--- src/rtl/rng_pkg.sv ---
// Shared types and default coefficients for the linear congruential random generator.
package rng_pkg;

   typedef logic [31:0] rng_word_t;

   // Numerical Recipes coefficients; the increment is odd, giving full 2^32 period.
   localparam rng_word_t LCG_MULT_DEFAULT = 32'd1664525;
   localparam rng_word_t LCG_INC_DEFAULT  = 32'd1013904223;

endpackage : rng_pkg

--- src/rtl/lcg_step.sv ---
// Combinational single LCG step: next = state*MULT + INC, truncated to 32 bits.
module lcg_step
   import rng_pkg::*;
#(
   parameter rng_word_t MULT = LCG_MULT_DEFAULT,
   parameter rng_word_t INC  = LCG_INC_DEFAULT
) (
   input  rng_word_t state_i,
   output rng_word_t next_o
);

   rng_word_t product_s;

   // Only the low word of the product and sum is kept, so both wrap mod 2^32.
   always_comb begin
      product_s = state_i * MULT;
      next_o    = product_s + INC;
   end

endmodule : lcg_step

--- src/rtl/linear_rng_gen.sv ---
// 32-bit LCG random source: registered state, async reset, synchronous reseed.
module linear_rng_gen
   import rng_pkg::*;
#(
   parameter rng_word_t MULT       = LCG_MULT_DEFAULT,
   parameter rng_word_t INC        = LCG_INC_DEFAULT,
   parameter rng_word_t RESET_SEED = 32'h0000_0000
) (
   input  logic        clock,
   input  logic        reset,
   input  logic [31:0] initialSeed,
   input  logic        loadSeed,
   output logic [31:0] random
);

   rng_word_t state_q;
   rng_word_t state_d;
   rng_word_t step_s;

   lcg_step #(
      .MULT (MULT),
      .INC  (INC)
   ) u_lcg_step (
      .state_i (state_q),
      .next_o  (step_s)
   );

   // Reseed has priority over the step; the step is suppressed on a load edge.
   always_comb begin
      state_d = state_q;
      if (loadSeed == 1'b1) begin
         state_d = initialSeed;
      end else begin
         state_d = step_s;
      end
   end

   // State register, forced to the reset seed asynchronously.
   always_ff @(posedge clock or negedge reset) begin
      if (!reset) begin
         state_q <= RESET_SEED;
      end else begin
         state_q <= state_d;
      end
   end

   assign random = state_q;

endmodule : linear_rng_gen

--- config.mk ---
export PLATFORM = ihp-sg13g2
export DESIGN_NAME = linear_rng_gen
export DESIGN_NICKNAME = d
export VERILOG_FILES = /design/src/rtl/rng_pkg.sv /design/src/rtl/lcg_step.sv /design/src/rtl/linear_rng_gen.sv
export SDC_FILE = /design/constraint.sdc
export NUM_CORES = 1
export LEC_CHECK = 0
export BUFFER_PORTS_ARGS = -buffer_cell sg13g2_buf_2
export CAP_MARGIN = 5
export CORE_ASPECT_RATIO = 0.75
export CORE_MARGIN = 22
export CORE_UTILIZATION = 50
export CTS_BUF_LIST = sg13g2_buf_8
export DETAILED_ROUTE_END_ITERATION = 8
export PLACE_DENSITY_LB_ADDON = 0.25
export REMOVE_ABC_BUFFERS = 1
export SLEW_MARGIN = 20
export SYNTH_ARGS = -nofsm -noshare
export SYNTH_HDL_FRONTEND = slang
export SYNTH_SLANG_ARGS = --single-unit
--- constraint.sdc ---
create_clock -name clock -period 9.32 [get_ports clock]
set_input_delay 1.864 -clock clock [delete_from_list [all_inputs] [get_ports clock]]
set_output_delay 1.864 -clock clock [all_outputs]
set_load 0.01 [all_outputs]
--- ihp-sg13g2_excerpts/config.mk ---
# Some lines of ihp-sg13g2/config.mk
# The design's config.mk overrides what is set with ?=.
export DONT_USE_CELLS += \
sg13g2_lgcp_1 \
sg13g2_sighold \
sg13g2_slgcp_1 \
sg13g2_dfrbp_2
export IO_PLACER_V ?= Metal2
export IO_PLACER_H ?= Metal3
export MIN_ROUTING_LAYER    ?= Metal2
export MAX_ROUTING_LAYER    ?= Metal5
--- ihp-sg13g2_excerpts/tech.lef ---
# Some lines of ihp-sg13g2/lef/sg13g2_tech.lef
LAYER Metal1
  TYPE ROUTING ;
  DIRECTION HORIZONTAL ;
  PITCH 0.42 ;
  WIDTH 0.16 ;
END Metal1
LAYER Metal2
  TYPE ROUTING ;
  DIRECTION VERTICAL ;
  PITCH 0.48 ;
  WIDTH 0.20 ;
END Metal2
LAYER Metal3
  TYPE ROUTING ;
  DIRECTION HORIZONTAL ;
  PITCH 0.42 ;
  WIDTH 0.20 ;
END Metal3
LAYER Metal4
  TYPE ROUTING ;
  DIRECTION VERTICAL ;
  PITCH 0.48 ;
  WIDTH 0.20 ;
END Metal4
LAYER Metal5
  TYPE ROUTING ;
  DIRECTION HORIZONTAL ;
  PITCH 0.42 ;
  WIDTH 0.20 ;
END Metal5
# Some lines of ihp-sg13g2/lef/sg13g2_stdcell.lef
SITE CoreSite
  CLASS CORE ;
  SIZE 0.48 BY 3.78 ;
END CoreSite
--- ihp-sg13g2_excerpts/setRC.tcl ---
# Some lines of ihp-sg13g2/setRC.tcl
# kohm/um and pF/um, for estimates until the routed wires are extracted.
set_layer_rc -layer Metal2 -resistance 2.53519E-03 -capacitance 1.69121E-04
set_layer_rc -layer Metal3 -resistance 1.54329E-03 -capacitance 1.82832E-04
set_layer_rc -layer Metal4 -resistance 6.31424E-04 -capacitance 1.66454E-04
set_layer_rc -layer Metal5 -resistance 6.84051E-04 -capacitance 8.57431E-05
set_wire_rc -signal -resistance 2.07259E-03 -capacitance 1.73072E-04
set_wire_rc -clock -resistance 2.48603E-03 -capacitance 1.44812E-04
--- ihp-sg13g2_excerpts/cells.lib ---
/* Parts of the Liberty data used for synthesis and timing (excerpt, values as in the source). It
   holds, for a selection of cell families, the type with the most total area after synthesis (run
   1). It also covers part of the worst setup path after synthesis (run 1). Delay tables are given
   for some arcs of that path, cut to the rows and columns near its slews and loads. Where several
   tables fit an arc's edges, the slowest sets its delay; tables that set no delay on this path are
   left out. Everything else is left out. */
/* ihp-sg13g2/lib/sg13g2_stdcell_typ_1p20V_25C.lib */
library (sg13g2_stdcell_typ_1p20V_25C) {
  delay_model : table_lookup;
  capacitive_load_unit (1,pf);
  leakage_power_unit : "1pW";
  time_unit : "1ns";
  voltage_unit : "1V";
  nom_temperature : 25;
  nom_voltage : 1.2;
  operating_conditions (sg13g2_stdcell_typ_1p20V_25C) {
    process : 1;
    temperature : 25;
    voltage : 1.2;
  }
  lu_table_template (TIMING_DELAY_7x7ds1) {
    variable_1 : input_net_transition;
    variable_2 : total_output_net_capacitance;
  }
  cell (sg13g2_a21oi_1) {
    area : 9.072;
    cell_leakage_power : 114.477;
    pin (Y) {
      direction : "output";
      function : "!((A1*A2)+B1)";
    }
    pin (A1) {
      direction : "input";
      capacitance : 0.00301392;
    }
    pin (A2) {
      direction : "input";
      capacitance : 0.00304949;
    }
    pin (B1) {
      direction : "input";
      capacitance : 0.00287829;
    }
  }
  cell (sg13g2_a21oi_2) {
    area : 14.5152;
    pin (Y) {
      direction : "output";
      function : "!((A1*A2)+B1)";
      timing () {
        related_pin : "A1";
        timing_sense : negative_unate;
        timing_type : combinational;
        cell_fall (TIMING_DELAY_7x7ds1) {
          index_1 ("0.0186, 0.0966, 0.174, 0.3294");
          index_2 ("0.001, 0.0468");
          values ( \
            "0.0360945, 0.133629", \
            "0.0637239, 0.17566", \
            "0.0806653, 0.212489", \
            "0.103948, 0.270867" \
          );
        }
      }
    }
    pin (A1) {
      direction : "input";
      capacitance : 0.00581304;
    }
    pin (A2) {
      direction : "input";
      capacitance : 0.00608028;
    }
    pin (B1) {
      direction : "input";
      capacitance : 0.00564011;
    }
  }
  cell (sg13g2_and4_1) {
    area : 14.5152;
    pin (X) {
      direction : "output";
      function : "(A*B*C*D)";
      timing () {
        related_pin : "D";
        timing_sense : positive_unate;
        timing_type : combinational;
        cell_fall (TIMING_DELAY_7x7ds1) {
          index_1 ("0.0186, 0.0966");
          index_2 ("0.001, 0.0234");
          values ( \
            "0.0755129, 0.13527", \
            "0.115428, 0.175677" \
          );
        }
      }
    }
    pin (A) {
      direction : "input";
      capacitance : 0.00236977;
    }
    pin (B) {
      direction : "input";
      capacitance : 0.00249579;
    }
    pin (C) {
      direction : "input";
      capacitance : 0.00249119;
    }
    pin (D) {
      direction : "input";
      capacitance : 0.00249915;
    }
  }
  cell (sg13g2_buf_4) {
    area : 14.5152;
    pin (X) {
      direction : "output";
      function : "A";
      timing () {
        related_pin : "A";
        timing_sense : positive_unate;
        timing_type : combinational;
        cell_rise (TIMING_DELAY_7x7ds1) {
          index_1 ("0.0186, 0.0966");
          index_2 ("0.001, 0.0936, 0.156");
          values ( \
            "0.0708627, 0.146472, 0.190494", \
            "0.112562, 0.189354, 0.233147" \
          );
        }
      }
    }
    pin (A) {
      direction : "input";
      capacitance : 0.00370215;
    }
  }
  cell (sg13g2_dfrbpq_1) {
    area : 48.9888;
    cell_leakage_power : 510.516;
    pin (Q) {
      direction : "output";
      function : "IQ";
      timing () {
        related_pin : "CLK";
        timing_sense : non_unate;
        timing_type : rising_edge;
        cell_rise (TIMING_DELAY_7x7ds1) {
          index_1 ("0.0186, 0.0966, 0.174");
          index_2 ("0.001, 0.0234");
          values ( \
            "0.156312, 0.221556", \
            "0.193883, 0.259702", \
            "0.219552, 0.28525" \
          );
        }
      }
    }
    pin (CLK) {
      direction : "input";
      capacitance : 0.00276968;
    }
    pin (D) {
      direction : "input";
      capacitance : 0.00141962;
    }
    pin (RESET_B) {
      direction : "input";
      capacitance : 0.00508666;
    }
    ff (IQ,IQN) {
      clear : "RESET_B'";
      clocked_on : "CLK";
      next_state : "D";
    }
  }
  cell (sg13g2_mux2_1) {
    area : 18.144;
    pin (X) {
      direction : "output";
      function : "(!S*A0)+(S*A1)";
      timing () {
        related_pin : "A1";
        timing_sense : positive_unate;
        timing_type : combinational;
        cell_fall (TIMING_DELAY_7x7ds1) {
          index_1 ("0.0186, 0.0966, 0.174");
          index_2 ("0.001, 0.0234");
          values ( \
            "0.0969935, 0.171768", \
            "0.128675, 0.204437", \
            "0.152699, 0.230586" \
          );
        }
      }
    }
    pin (A0) {
      direction : "input";
      capacitance : 0.00278055;
    }
    pin (A1) {
      direction : "input";
      capacitance : 0.00288461;
    }
    pin (S) {
      direction : "input";
      capacitance : 0.00505031;
    }
  }
  cell (sg13g2_nand2_1) {
    area : 7.2576;
    cell_leakage_power : 81.2456;
    pin (Y) {
      direction : "output";
      function : "!(A*B)";
    }
    pin (A) {
      direction : "input";
      capacitance : 0.00288593;
    }
    pin (B) {
      direction : "input";
      capacitance : 0.00297812;
    }
  }
  cell (sg13g2_o21ai_1) {
    area : 9.072;
    cell_leakage_power : 126.64;
    pin (Y) {
      direction : "output";
      function : "!((A1+A2)*B1)";
      timing () {
        related_pin : "B1";
        timing_sense : negative_unate;
        timing_type : combinational;
        when : "(!A1 * A2)";
        cell_fall (TIMING_DELAY_7x7ds1) {
          index_1 ("0.0186, 0.0966, 0.174");
          index_2 ("0.001, 0.0234, 0.039");
          values ( \
            "0.0305325, 0.125421, 0.189685", \
            "0.0513187, 0.164905, 0.230136", \
            "0.0623565, 0.198658, 0.268314" \
          );
        }
      }
    }
    pin (A1) {
      direction : "input";
      capacitance : 0.00337155;
    }
    pin (A2) {
      direction : "input";
      capacitance : 0.0033406;
    }
    pin (B1) {
      direction : "input";
      capacitance : 0.00320963;
    }
  }
  cell (sg13g2_xnor2_1) {
    area : 14.5152;
    cell_leakage_power : 194.767;
    pin (Y) {
      direction : "output";
      function : "!(A^B)";
      timing () {
        related_pin : "A";
        timing_sense : positive_unate;
        timing_type : combinational;
        when : "B";
        cell_rise (TIMING_DELAY_7x7ds1) {
          index_1 ("0.0186, 0.0966, 0.174");
          index_2 ("0.001, 0.0234, 0.039");
          values ( \
            "0.0729248, 0.140903, 0.184162", \
            "0.10391, 0.172873, 0.216345", \
            "0.125105, 0.195179, 0.238819" \
          );
        }
      }
    }
    pin (A) {
      direction : "input";
      capacitance : 0.00562179;
    }
    pin (B) {
      direction : "input";
      capacitance : 0.00508831;
    }
  }
}
## Use of the excerpt's cells after synthesis (run 1)

Instances and area:

| cell type | number | area of all instances (µm²) |
|---|---|---|
| xnor2_1 | 265 | 3,846.5 |
| dfrbpq_1 | 32 | 1,567.6 |
| o21ai_1 | 171 | 1,551.3 |
| nand2_1 | 177 | 1,284.6 |
| a21oi_1 | 134 | 1,215.6 |
| mux2_1 | 26 | 471.7 |
| buf_4 | 11 | 159.7 |
| a21oi_2 | 6 | 87.1 |
| and4_1 | 3 | 43.5 |
| types not in the excerpt (25) | 874 | 8,259.7 |
| total | 1,699 | 18,487.5 |

## Cell delays on the worst setup path before layout (run 1)

No wires, ideal clock.

| launch | value |
|---|---|
| path type | register to register |
| clock arrival at the launching flip-flop | 0.0000 ns |

Arcs:

| cell type | pins | edges | slew at the input (ns) | load (pF) | arc delay (ns) | arrival at the output (ns) |
|---|---|---|---|---|---|---|
| dfrbpq_1 | CLK -> Q | rise -> rise | 0.0000 | 0.0139 | 0.1847 | 0.1847 |
| buf_4 | A -> X | rise -> rise | 0.0665 | 0.0300 | 0.1204 | 0.3051 |
| nor2b_1 | B_N -> Y | rise -> rise | 0.0482 | 0.0165 | 0.1757 | 0.4809 |
| o21ai_1 | B1 -> Y | rise -> fall | 0.1550 | 0.0026 | 0.0688 | 0.5497 |
| buf_2 | A -> X | fall -> fall | 0.0517 | 0.0165 | 0.0974 | 0.6471 |
| a21o_1 | A2 -> X | fall -> fall | 0.0390 | 0.0022 | 0.1123 | 0.7594 |
| buf_1 | A -> X | fall -> fall | 0.0256 | 0.0112 | 0.0809 | 0.8403 |
| and4_1 | D -> X | fall -> fall | 0.0443 | 0.0056 | 0.1011 | 0.9414 |
| nor4_2 | C -> Y | fall -> rise | 0.0326 | 0.0051 | 0.1205 | 1.0619 |
| xnor2_1 | B -> Y | rise -> rise | 0.1091 | 0.0116 | 0.1465 | 1.2084 |
| xnor2_1 | A -> Y | rise -> rise | 0.1348 | 0.0051 | 0.1271 | 1.3356 |
| xnor2_1 | B -> Y | rise -> rise | 0.0826 | 0.0203 | 0.1906 | 1.5262 |
| [10 not listed] | n/a | n/a | n/a | n/a | n/a | n/a |
| o21ai_1 | A1 -> Y | fall -> rise | 0.0833 | 0.0060 | 0.1259 | 2.7632 |
| a21o_2 | A1 -> X | rise -> rise | 0.0990 | 0.0087 | 0.1380 | 2.9012 |
| buf_8 | A -> X | rise -> rise | 0.0378 | 0.0160 | 0.0711 | 2.9723 |
| a21oi_2 | A1 -> Y | rise -> fall | 0.0225 | 0.0032 | 0.0421 | 3.0144 |
| o21ai_1 | A2 -> Y | fall -> rise | 0.0338 | 0.0114 | 0.1382 | 3.1525 |
| a21oi_2 | A1 -> Y | rise -> fall | 0.1483 | 0.0084 | 0.0953 | 3.2479 |
| buf_8 | A -> X | fall -> fall | 0.0654 | 0.0230 | 0.0932 | 3.3411 |
| o21ai_1 | B1 -> Y | fall -> rise | 0.0258 | 0.0029 | 0.0352 | 3.3763 |
| a21o_2 | A2 -> X | rise -> rise | 0.0729 | 0.0031 | 0.1174 | 3.4936 |
| nand3_1 | C -> Y | rise -> fall | 0.0262 | 0.0051 | 0.0844 | 3.5780 |
| xnor2_1 | B -> Y | fall -> fall | 0.0750 | 0.0028 | 0.1027 | 3.6807 |
| mux2_1 | A1 -> X | fall -> fall | 0.0457 | 0.0014 | 0.1094 | 3.7902 |

| end of the path | value |
|---|---|
| arrival time | 3.7902 ns |
| required time | 9.1982 ns |
| slack | 5.4080 ns |

==> results of run 1 <==
how the worst max path moves through the flow:
stage	start	to	slack, ns	cells past startpoint
after floorplan	random[3]	random[30]	4.77	26
final	random[2]	random[30]	4.31	30
after global routing	random[5]	random[31]	3.95	26
after global placement	random[5]	random[30]	4.48	27
after detailed placement	random[5]	random[30]	4.41	28
after CTS	random[11]	random[30]	4.38	28
cells in the final DEF (no fill, tap or decap), types with 10 or more instances in the layout:
cell	Yosys	layout
nor2b_1	62	62
dfrbpq_1	32	32
o21ai_1	171	171
and3_1	10	10
nand4_1	15	15
inv_1	54	54
xor2_1	73	73
nor3_1	37	37
and2_1	31	31
mux2_1	26	26
a22oi_1	33	33
or3_1	11	11
nand2_1	177	177
a221oi_1	34	34
a21o_1	32	32
a21oi_1	134	134
nand2b_1	68	68
xnor2_1	265	265
buf_1	125	108
nor2_1	156	156
nand3_1	42	42
buf_2	35	66
or2_1	26	26
metrics by stage:
step | setup slack [ns] | area, µm² | hold slack (ns) | std cells
6_report | 4.31 | 18600 | 0.440 | 1707
3_3_place_gp | 4.48 | 18400 | 0.383 | 1698
3_5_place_dp | 4.41 | 18400 | 0.426 | 1698
2_1_floorplan | 4.77 | 17000 | 0.699 | 1524
5_1_grt | 3.95 | 18600 | 0.455 | 1707
4_1_cts | 4.38 | 18600 | 0.434 | 1707
area by class of cell:
| type | instances | share of cell area |
|---|---|---|
| inverter | 54 | 0.0158 |
| timing repair buffer | 174 | 0.0743 |
| clock buffer | 9 | 0.0114 |
| sequential | 32 | 0.0843 |
| multi-input combinational | 1438 | 0.814 |
cell families (layout without fill, tap and decap cells):
| kind of cell | after synthesis | after routing |
|---|---|---|
| XOR/XNOR | 338 | 338 |
| multiplexers | 26 | 26 |
| flip-flops | 32 | 32 |
| AO/OA/AOI/OAI | 413 | 413 |
| AND/OR/NAND/NOR | 661 | 661 |
| buffers and inverters | 229 | 237 |
layer usage:
layer   GRT usage  vias up
Metal5    0.00230        -
Metal4    0.00269       32
Metal3      0.197      379
Metal2      0.226     5134
Metal1          -     5653
==> impl_metrics.json, run 1 <==
{
  "r2r_cells": 30,
  "synth_comb_area_leader": "simple AND/OR/NAND/NOR gates",
  "fillCellCount": 2260,
  "whs_path_depth": 1,
  "drtIter0Drc": 559,
  "yosys.cell_types.count": 34,
  "worstPathArrival_ns": 5.08,
  "cts_tree": "done",
  "worst_slew_pin_slew_ns": 0.473,
  "post_cts.repair.setup_buffers": 0,
  "setup_viol": 0,
  "start_kind": "register",
  "hold_violations": 0,
  "cp_num_buf_inv": 4,
  "antenna_cells": 0,
  "synth_xor_area_frac": 0.265,
  "grt_max_degree": 9,
  "drt_wl_total_um": 46100,
  "synth-simple-area-share": 0.304,
  "taps": 0,
  "insertion_delay_ns": 0.19,
  "dp_hpwl_um": 38200,
  "clock_skew_ns": 0.0142,
  "max_freq_mhz": 199,
  "wl_metal4_um": 2080,
  "topRoutingLayerUsed": "Metal5",
  "cts_resized": 0,
  "rows": 43,
  "dieHeight_um": 211,
  "antenna_found_initial": 0,
  "clock-root-buffer": "buf_8",
  "cp-end-kind": "register",
  "start_util": 0.513,
  "path_max_fanout": 8,
  "rr_endpoint": "random[30]",
  "synth_compound_gate_area_share": 0.225,
  "worstReg2RegStart": "random[2]",
  "cts_sinks": 32,
  "multi_input_area_um2": 15100,
  "firstDrtPassIters": 4,
  "yosysTopAreaCell": "xnor2_1",
  "largest_reg_flops": 32,
  "fin_crit_ns": 5.01,
  "required_ns": 9.39,
  "drive_above_1_share": 0.0527,
  "synthMuxAreaShare": 0.0255,
  "metal3_wirelength_um": 23100,
  "via_per_inst": 6.56,
  "rsz0062_at_grt": "no",
  "syn_to_final_growth_pct": 0.628,
  "yosysMostFrequentCell": "xnor2_1",
  "die_x_um": 266,
  "crit_type": "reg2reg",
  "hold_start": "random[0]",
  "place.gp.congestion": 0.548,
  "wl_per_cell_um": 27.0,
  "synthTopCellsByCount": "265 x xnor2_1, 177 x nand2_1, 171 x o21ai_1",
  "wl_metal2_um": 20600,
  "grt_pass1_vias": 10800,
  "min_to": "random[0]",
  "slowest_stage": "dfrbpq_1",
  "drv_fanout": 0,
  "cts_max_level": 3,
  "ys_warn_count": 1,
  "outcome": "complete, no violations",
  "max_slew_margin": 0.811,
  "grt.total_usage": 0.107,
  "ys_seq_elements": 32,
  "syn_area_per_cell_um2": 10.9,
  "port_buffers": 66,
  "postSynthCellCount": 1699,
  "drv_cap": 0,
  "yosysTopAreaCellShare": 0.208,
  "cp_top_family": "compound AO/OA/AOI/OAI gates",
  "synth.cell_area_um2": 18500,
  "cts_buffers": 9,
  "fp.dieArea_um2": 56000,
  "overflow": 0,
  "post-route-util": 0.516,
  "cts_buffer_depth": 2,
  "regArea_um2": 1570,
  "antenna_left": 0,
  "io_pins": 67,
  "core_um2": 36000,
  "drc": 0,
  "max_stage_delay_ns": 0.25,
  "finalNetCount": 1744,
  "slew_viol_final": 0,
  "tns_ns": 0,
  "ys_seq_area_frac": 0.0848,
  "regToRegSetupSlack_ns": 4.31,
  "finalCritPeriodShare": 0.538,
  "clk_pin_slew_ns": 0.03,
  "hold_class": "reg2reg",
  "postCtsHoldBufs": 0,
  "ys.flop_type": "dfrbpq_1",
  "vias": 11200,
  "synth.area.top_cells": "xnor2_1 21%, dfrbpq_1 8.5%, o21ai_1 8.4%, nand2_1 6.9%, a21oi_1 6.6%",
  "grt_pass1_wl_um": 70600
}
Power of run 1 is left out: the tool's default activity adds up to more than one toggle a clock period on the data nets, which glitch-free logic cannot reach.
==> run 2, diff against run 1 <==
==> constraint.sdc (replaced) <==
create_clock -name clock -period 4.3 [get_ports clock]
set_input_delay 0.86 -clock clock [delete_from_list [all_inputs] [get_ports clock]]
set_output_delay 0.86 -clock clock [all_outputs]
set_load 0.01 [all_outputs]
==> run 2 against run 1 <==
The flow now finishes with violations (negative setup slack); clock-buffer cell count unchanged; flip-flop and latch count did not move; core utilization rose by 3.7 points; critical path type unchanged; largest cell class unchanged.
==> impl_metrics.json, run 2 (synthesized netlist as in run 1, its figures left out) <==
{
  "outcome": "finished, violations left",
  "violations": "negative setup slack",
  "rr_endpoint": "random[30]",
  "grt_use_metal2": 0.233,
  "crit_type": "reg2reg",
  "clock-root-buffer": "buf_8",
  "grt_pass1_wl_um": 73100,
  "via_per_inst": 6.37,
  "start_util": 0.513,
  "metal3_wirelength_um": 24300,
  "io_pins": 67,
  "crit_top_cell": "o21ai_1",
  "cp_top_family": "compound AO/OA/AOI/OAI gates",
  "final_common_cell": "xnor2_1",
  "slew_viol_final": 0,
  "cts_buffers": 9,
  "wl_metal4_um": 2480,
  "taps": 0,
  "core_um2": 36000,
  "path_max_fanout": 7,
  "fp.dieArea_um2": 56000,
  "antenna_cells": 0,
  "tns_ns": -0.00424,
  "postCtsHoldBufs": 0,
  "grt-busiest-layer": "Metal2",
  "overflow": 0,
  "worstPathArrival_ns": 4.38,
  "clock_skew_ns": 0.00858,
  "post-route-util": 0.553,
  "finalInstanceArea_um2": 19900,
  "required_ns": 4.38,
  "r2r_cells": 32,
  "cp-end-kind": "register",
  "cp_num_buf_inv": 6,
  "slowest_stage": "nand4_1",
  "drc": 0,
  "finalCritPeriodShare": 1.00,
  "grt.total_usage": 0.110,
  "antenna_found_initial": 0,
  "setup_slack_ns": -0.00424,
  "port_buffers": 66,
  "metal4_usage": 0.000691,
  "whs_ns": 0.583,
  "hold_class": "reg2reg",
  "cts_tree": "done",
  "finalNetCount": 1892,
  "wl_per_cell_um": 26.1,
  "setup_viol": 1,
  "min_to": "random[0]",
  "worst_slew_pin_slew_ns": 0.441,
  "fin_crit_ns": 4.30,
  "drv_fanout": 0,
  "rsz0062_at_grt": "yes",
  "rows": 43,
  "drt_wl_total_um": 48500,
  "vias": 11800,
  "start_kind": "register",
  "final_cell_mix": "265 x xnor2_1, 210 x buf_1, 176 x nand2_1, 171 x o21ai_1, 156 x nor2_1",
  "max_stage_delay_ns": 0.24,
  "max_freq_mhz": 232,
  "whs_path_depth": 2,
  "worstReg2RegStart": "random[5]",
  "grtUsagemetal3": 0.209,
  "wl_metal2_um": 21600,
  "antenna_left": 0,
  "insertion_delay_ns": 0.19,
  "grt_max_degree": 9,
  "regToRegSetupSlack_ns": -0.004,
  "largest_reg_flops": 32,
  "dp_hpwl_um": 40000,
  "fillCellCount": 2189,
  "drv_cap": 0,
  "hold_start": "random[0]",
  "drtIter0Drc": 711,
  "dpl-instance-area_um2": 19200,
  "drive_above_1_share": 0.0857,
  "cts_sinks": 32,
  "syn_to_final_growth_pct": 7.87,
  "hold_violations": 0,
  "grt_pass1_vias": 11400,
  "cts_buffer_depth": 2,
  "firstDrtPassIters": 5,
  "cts_max_level": 3,
  "place.gp.congestion": 0.558,
  "clk_pin_slew_ns": 0.03,
  "dieHeight_um": 211,
  "max_slew_margin": 0.824,
  "die_x_um": 266
}
[run 2: worst max-delay path by stage]
stage / start / endpoint / cells after the start
2_1_floorplan: random[3] / random[30] / 26
3_3_place_gp: random[5] / random[30] / 28
3_5_place_dp: random[5] / random[31] / 26
4_1_cts: random[5] / random[31] / 28
5_1_grt: random[3] / random[31] / 28
6_report: random[5] / random[30] / 32
[run 2: through the flow]
stage,setup slack [ns],std cells
after floorplan,-0.252,1524
after global placement,0.0656,1803
after detailed placement,-0.0849,1803
after CTS,0.0239,1821
after global routing,-0.283,1855
final,-0.00424,1855
[run 2: worst reg2reg max path: cells and delay by family (launching register included)]
family          cells  stage delay (ns)
flops               1             0.22
simple gates        8             0.99
buf+inv             6             0.64
compound gates     14             1.86
xor+xnor            2             0.22
mux                 2             0.26
[run 2: area by class of cell]
cell class,instances,area [µm²],share of cell area
timing repair buffer,322,2630,0.132
clock buffer,9,212,0.0106
inverter,54,298,0.0149
sequential,32,1580,0.0792
multi-input combinational,1438,15200,0.763
[run 2: layer usage]
layer | share of wire | vias up
Metal5 | 0.0028 | -
Metal4 | 0.051 | 15
Metal3 | 0.50 | 453
Metal2 | 0.45 | 5389
Metal1 | - | 5960
[run 2: timing repair]
item	in CTS	in global routing
endpoints found under the setup margin	2	4
gates resized for setup	2	44
setup buffers	9	34
pin swaps	7	40
Power of run 2 is left out for the same reason.
==> run 3, diff against run 2 <==
--- a/config.mk
+++ b/config.mk
@@ -5,13 +5,13 @@
 export SDC_FILE = /design/constraint.sdc
 export NUM_CORES = 1
 export LEC_CHECK = 0
-export BUFFER_PORTS_ARGS = -buffer_cell sg13g2_buf_2
 export CAP_MARGIN = 5
 export CORE_ASPECT_RATIO = 0.75
 export CORE_MARGIN = 22
 export CORE_UTILIZATION = 50
 export CTS_BUF_LIST = sg13g2_buf_8
 export DETAILED_ROUTE_END_ITERATION = 8
+export DONT_BUFFER_PORTS = 1
 export PLACE_DENSITY_LB_ADDON = 0.25
 export REMOVE_ABC_BUFFERS = 1
 export SLEW_MARGIN = 20
==> run 3 against run 2 <==
The run now ends clean; die area stayed put; core utilization is 1.5 points lower; sequential share of layout area is 0.21 points higher; critical path type unchanged; final area is 2.6% lower; wire length is 0.61% lower; via count is 1.4% lower; first-iteration DRC count is 17% lower; maximum frequency is 1.6% higher; clock-buffer cell count stayed put; global-route usage is 0.056 points lower; non-clock buffer count is 63 lower.
==> impl_metrics.json, run 3 (synthesized netlist as in run 1, its figures left out) <==
{
  "outcome": "complete, no violations",
  "slowest_stage": "mux2_1",
  "cts_tree": "done",
  "start_util": 0.513,
  "port_buffers": 0,
  "clk_pin_slew_ns": 0.03,
  "antenna_cells": 0,
  "place.gp.congestion": 0.551,
  "fillCellCount": 2231,
  "cts_buffer_depth": 2,
  "cts_sinks": 32,
  "wl_per_cell_um": 26.9,
  "required_ns": 4.37,
  "worstReg2RegStart": "random[5]",
  "firstDrtPassIters": 5,
  "core_um2": 36000,
  "drive_above_1_share": 0.0592,
  "dieHeight_um": 211,
  "die_x_um": 266,
  "antenna_left": 0,
  "hold_class": "reg2reg",
  "setup_slack_ns": 0.0653,
  "clock_skew_ns": 0.00893,
  "rsz0062_at_grt": "yes",
  "insertion_delay_ns": 0.19,
  "drt_wl_total_um": 48200,
  "hold_violations": 0,
  "whs_ns": 0.646,
  "regToRegSetupSlack_ns": 0.07,
  "rr_endpoint": "random[30]",
  "dpl-instance-area_um2": 18500,
  "dp_hpwl_um": 39700,
  "worstPathArrival_ns": 4.30,
  "worst_slew_pin_slew_ns": 0.410,
  "preCtsSetupSlack_ns": -0.0492,
  "crit_start": "random[5]",
  "cts_buffers": 9,
  "taps": 0,
  "postCtsHoldBufs": 0,
  "hold_start": "random[4]",
  "overflow": 0,
  "clock-root-buffer": "buf_8",
  "syn_to_final_growth_pct": 5.01,
  "io_pins": 67,
  "finalCritPeriodShare": 0.985,
  "grt_pass1_vias": 11000,
  "max_freq_mhz": 236,
  "drv_cap": 0,
  "drc": 0,
  "rows": 43,
  "max_slew_margin": 0.836,
  "post-route-util": 0.539,
  "setup_viol": 0,
  "path_max_fanout": 8,
  "largest_reg_flops": 32,
  "grt.total_usage": 0.110,
  "fp.dieArea_um2": 56000,
  "final_cell_mix": "265 x xnor2_1, 201 x buf_1, 175 x nand2_1, 171 x o21ai_1, 153 x nor2_1",
  "slew_viol_final": 0,
  "crit_type": "reg2reg",
  "final_common_cell": "xnor2_1",
  "vias": 11700,
  "via_per_inst": 6.51,
  "antenna_found_initial": 0,
  "fin_crit_ns": 4.23,
  "cp-end-kind": "register",
  "whs_path_depth": 4,
  "grt_max_degree": 42,
  "drtIter0Drc": 587,
  "start_kind": "register",
  "finalNetCount": 1829,
  "cts_max_level": 3,
  "r2r_cells": 29,
  "max_stage_delay_ns": 0.21,
  "min_to": "random[9]",
  "finalInstanceArea_um2": 19400,
  "drv_fanout": 0,
  "grt_pass1_wl_um": 71800
}
## run 3: changes by cell type in the layout (fill, tap and decap cells not counted), sizes merged
cell	change
buf	-63
## run 3: timing repair
item                                    in CTS  in global routing
pin swaps                                    4                 50
endpoints found under the setup margin       2                  5
setup buffers                                7                 57
gates resized for setup                      0                 51
## run 3: final cells by class
type / instances / area (µm²) / area share
inverter: 54 / 296 / 0.0152
timing repair buffer: 259 / 2090 / 0.108
sequential: 32 / 1580 / 0.0813
clock buffer: 9 / 212 / 0.0109
multi-input combinational: 1438 / 15200 / 0.785
## run 3: how the worst max path moves through the flow
stage,endpoint,slack (ns),cells past startpoint
6_report,random[30],0.07,29
5_1_grt,random[30],-0.17,32
4_1_cts,random[31],0.01,28
3_5_place_dp,random[30],-0.05,27
3_3_place_gp,random[30],0.04,27
2_1_floorplan,random[30],-0.25,26
## run 3: critical path, delay by kind of cell, from the launching register on
kind	cells	cell delay, ns
and+or+nand+nor	4	0.59
xor gates and xnor gates	4	0.61
muxes	2	0.32
DFF	1	0.20
buffers and inverters	3	0.31
AOI/OAI and AO/OA	16	2.07
## run 3: through the flow
| stage | setup TNS, ns | std cells |
|---|---|---|
| final | 0 | 1792 |
| after global routing | -0.331 | 1792 |
| after CTS | 0 | 1735 |
| after detailed placement | -0.0961 | 1719 |
| after global placement | 0 | 1719 |
| after floorplan | -0.504 | 1524 |
## run 3: metal layers
layer,track usage,up-vias,wire [µm],share of wire
Metal1,-,5829,-,-
Metal2,0.226,5378,20900,0.43
Metal3,0.212,426,24800,0.51
Metal4,0.00131,24,2390,0.049
Metal5,0,-,105,0.0022
Power of run 3 is left out for the same reason.
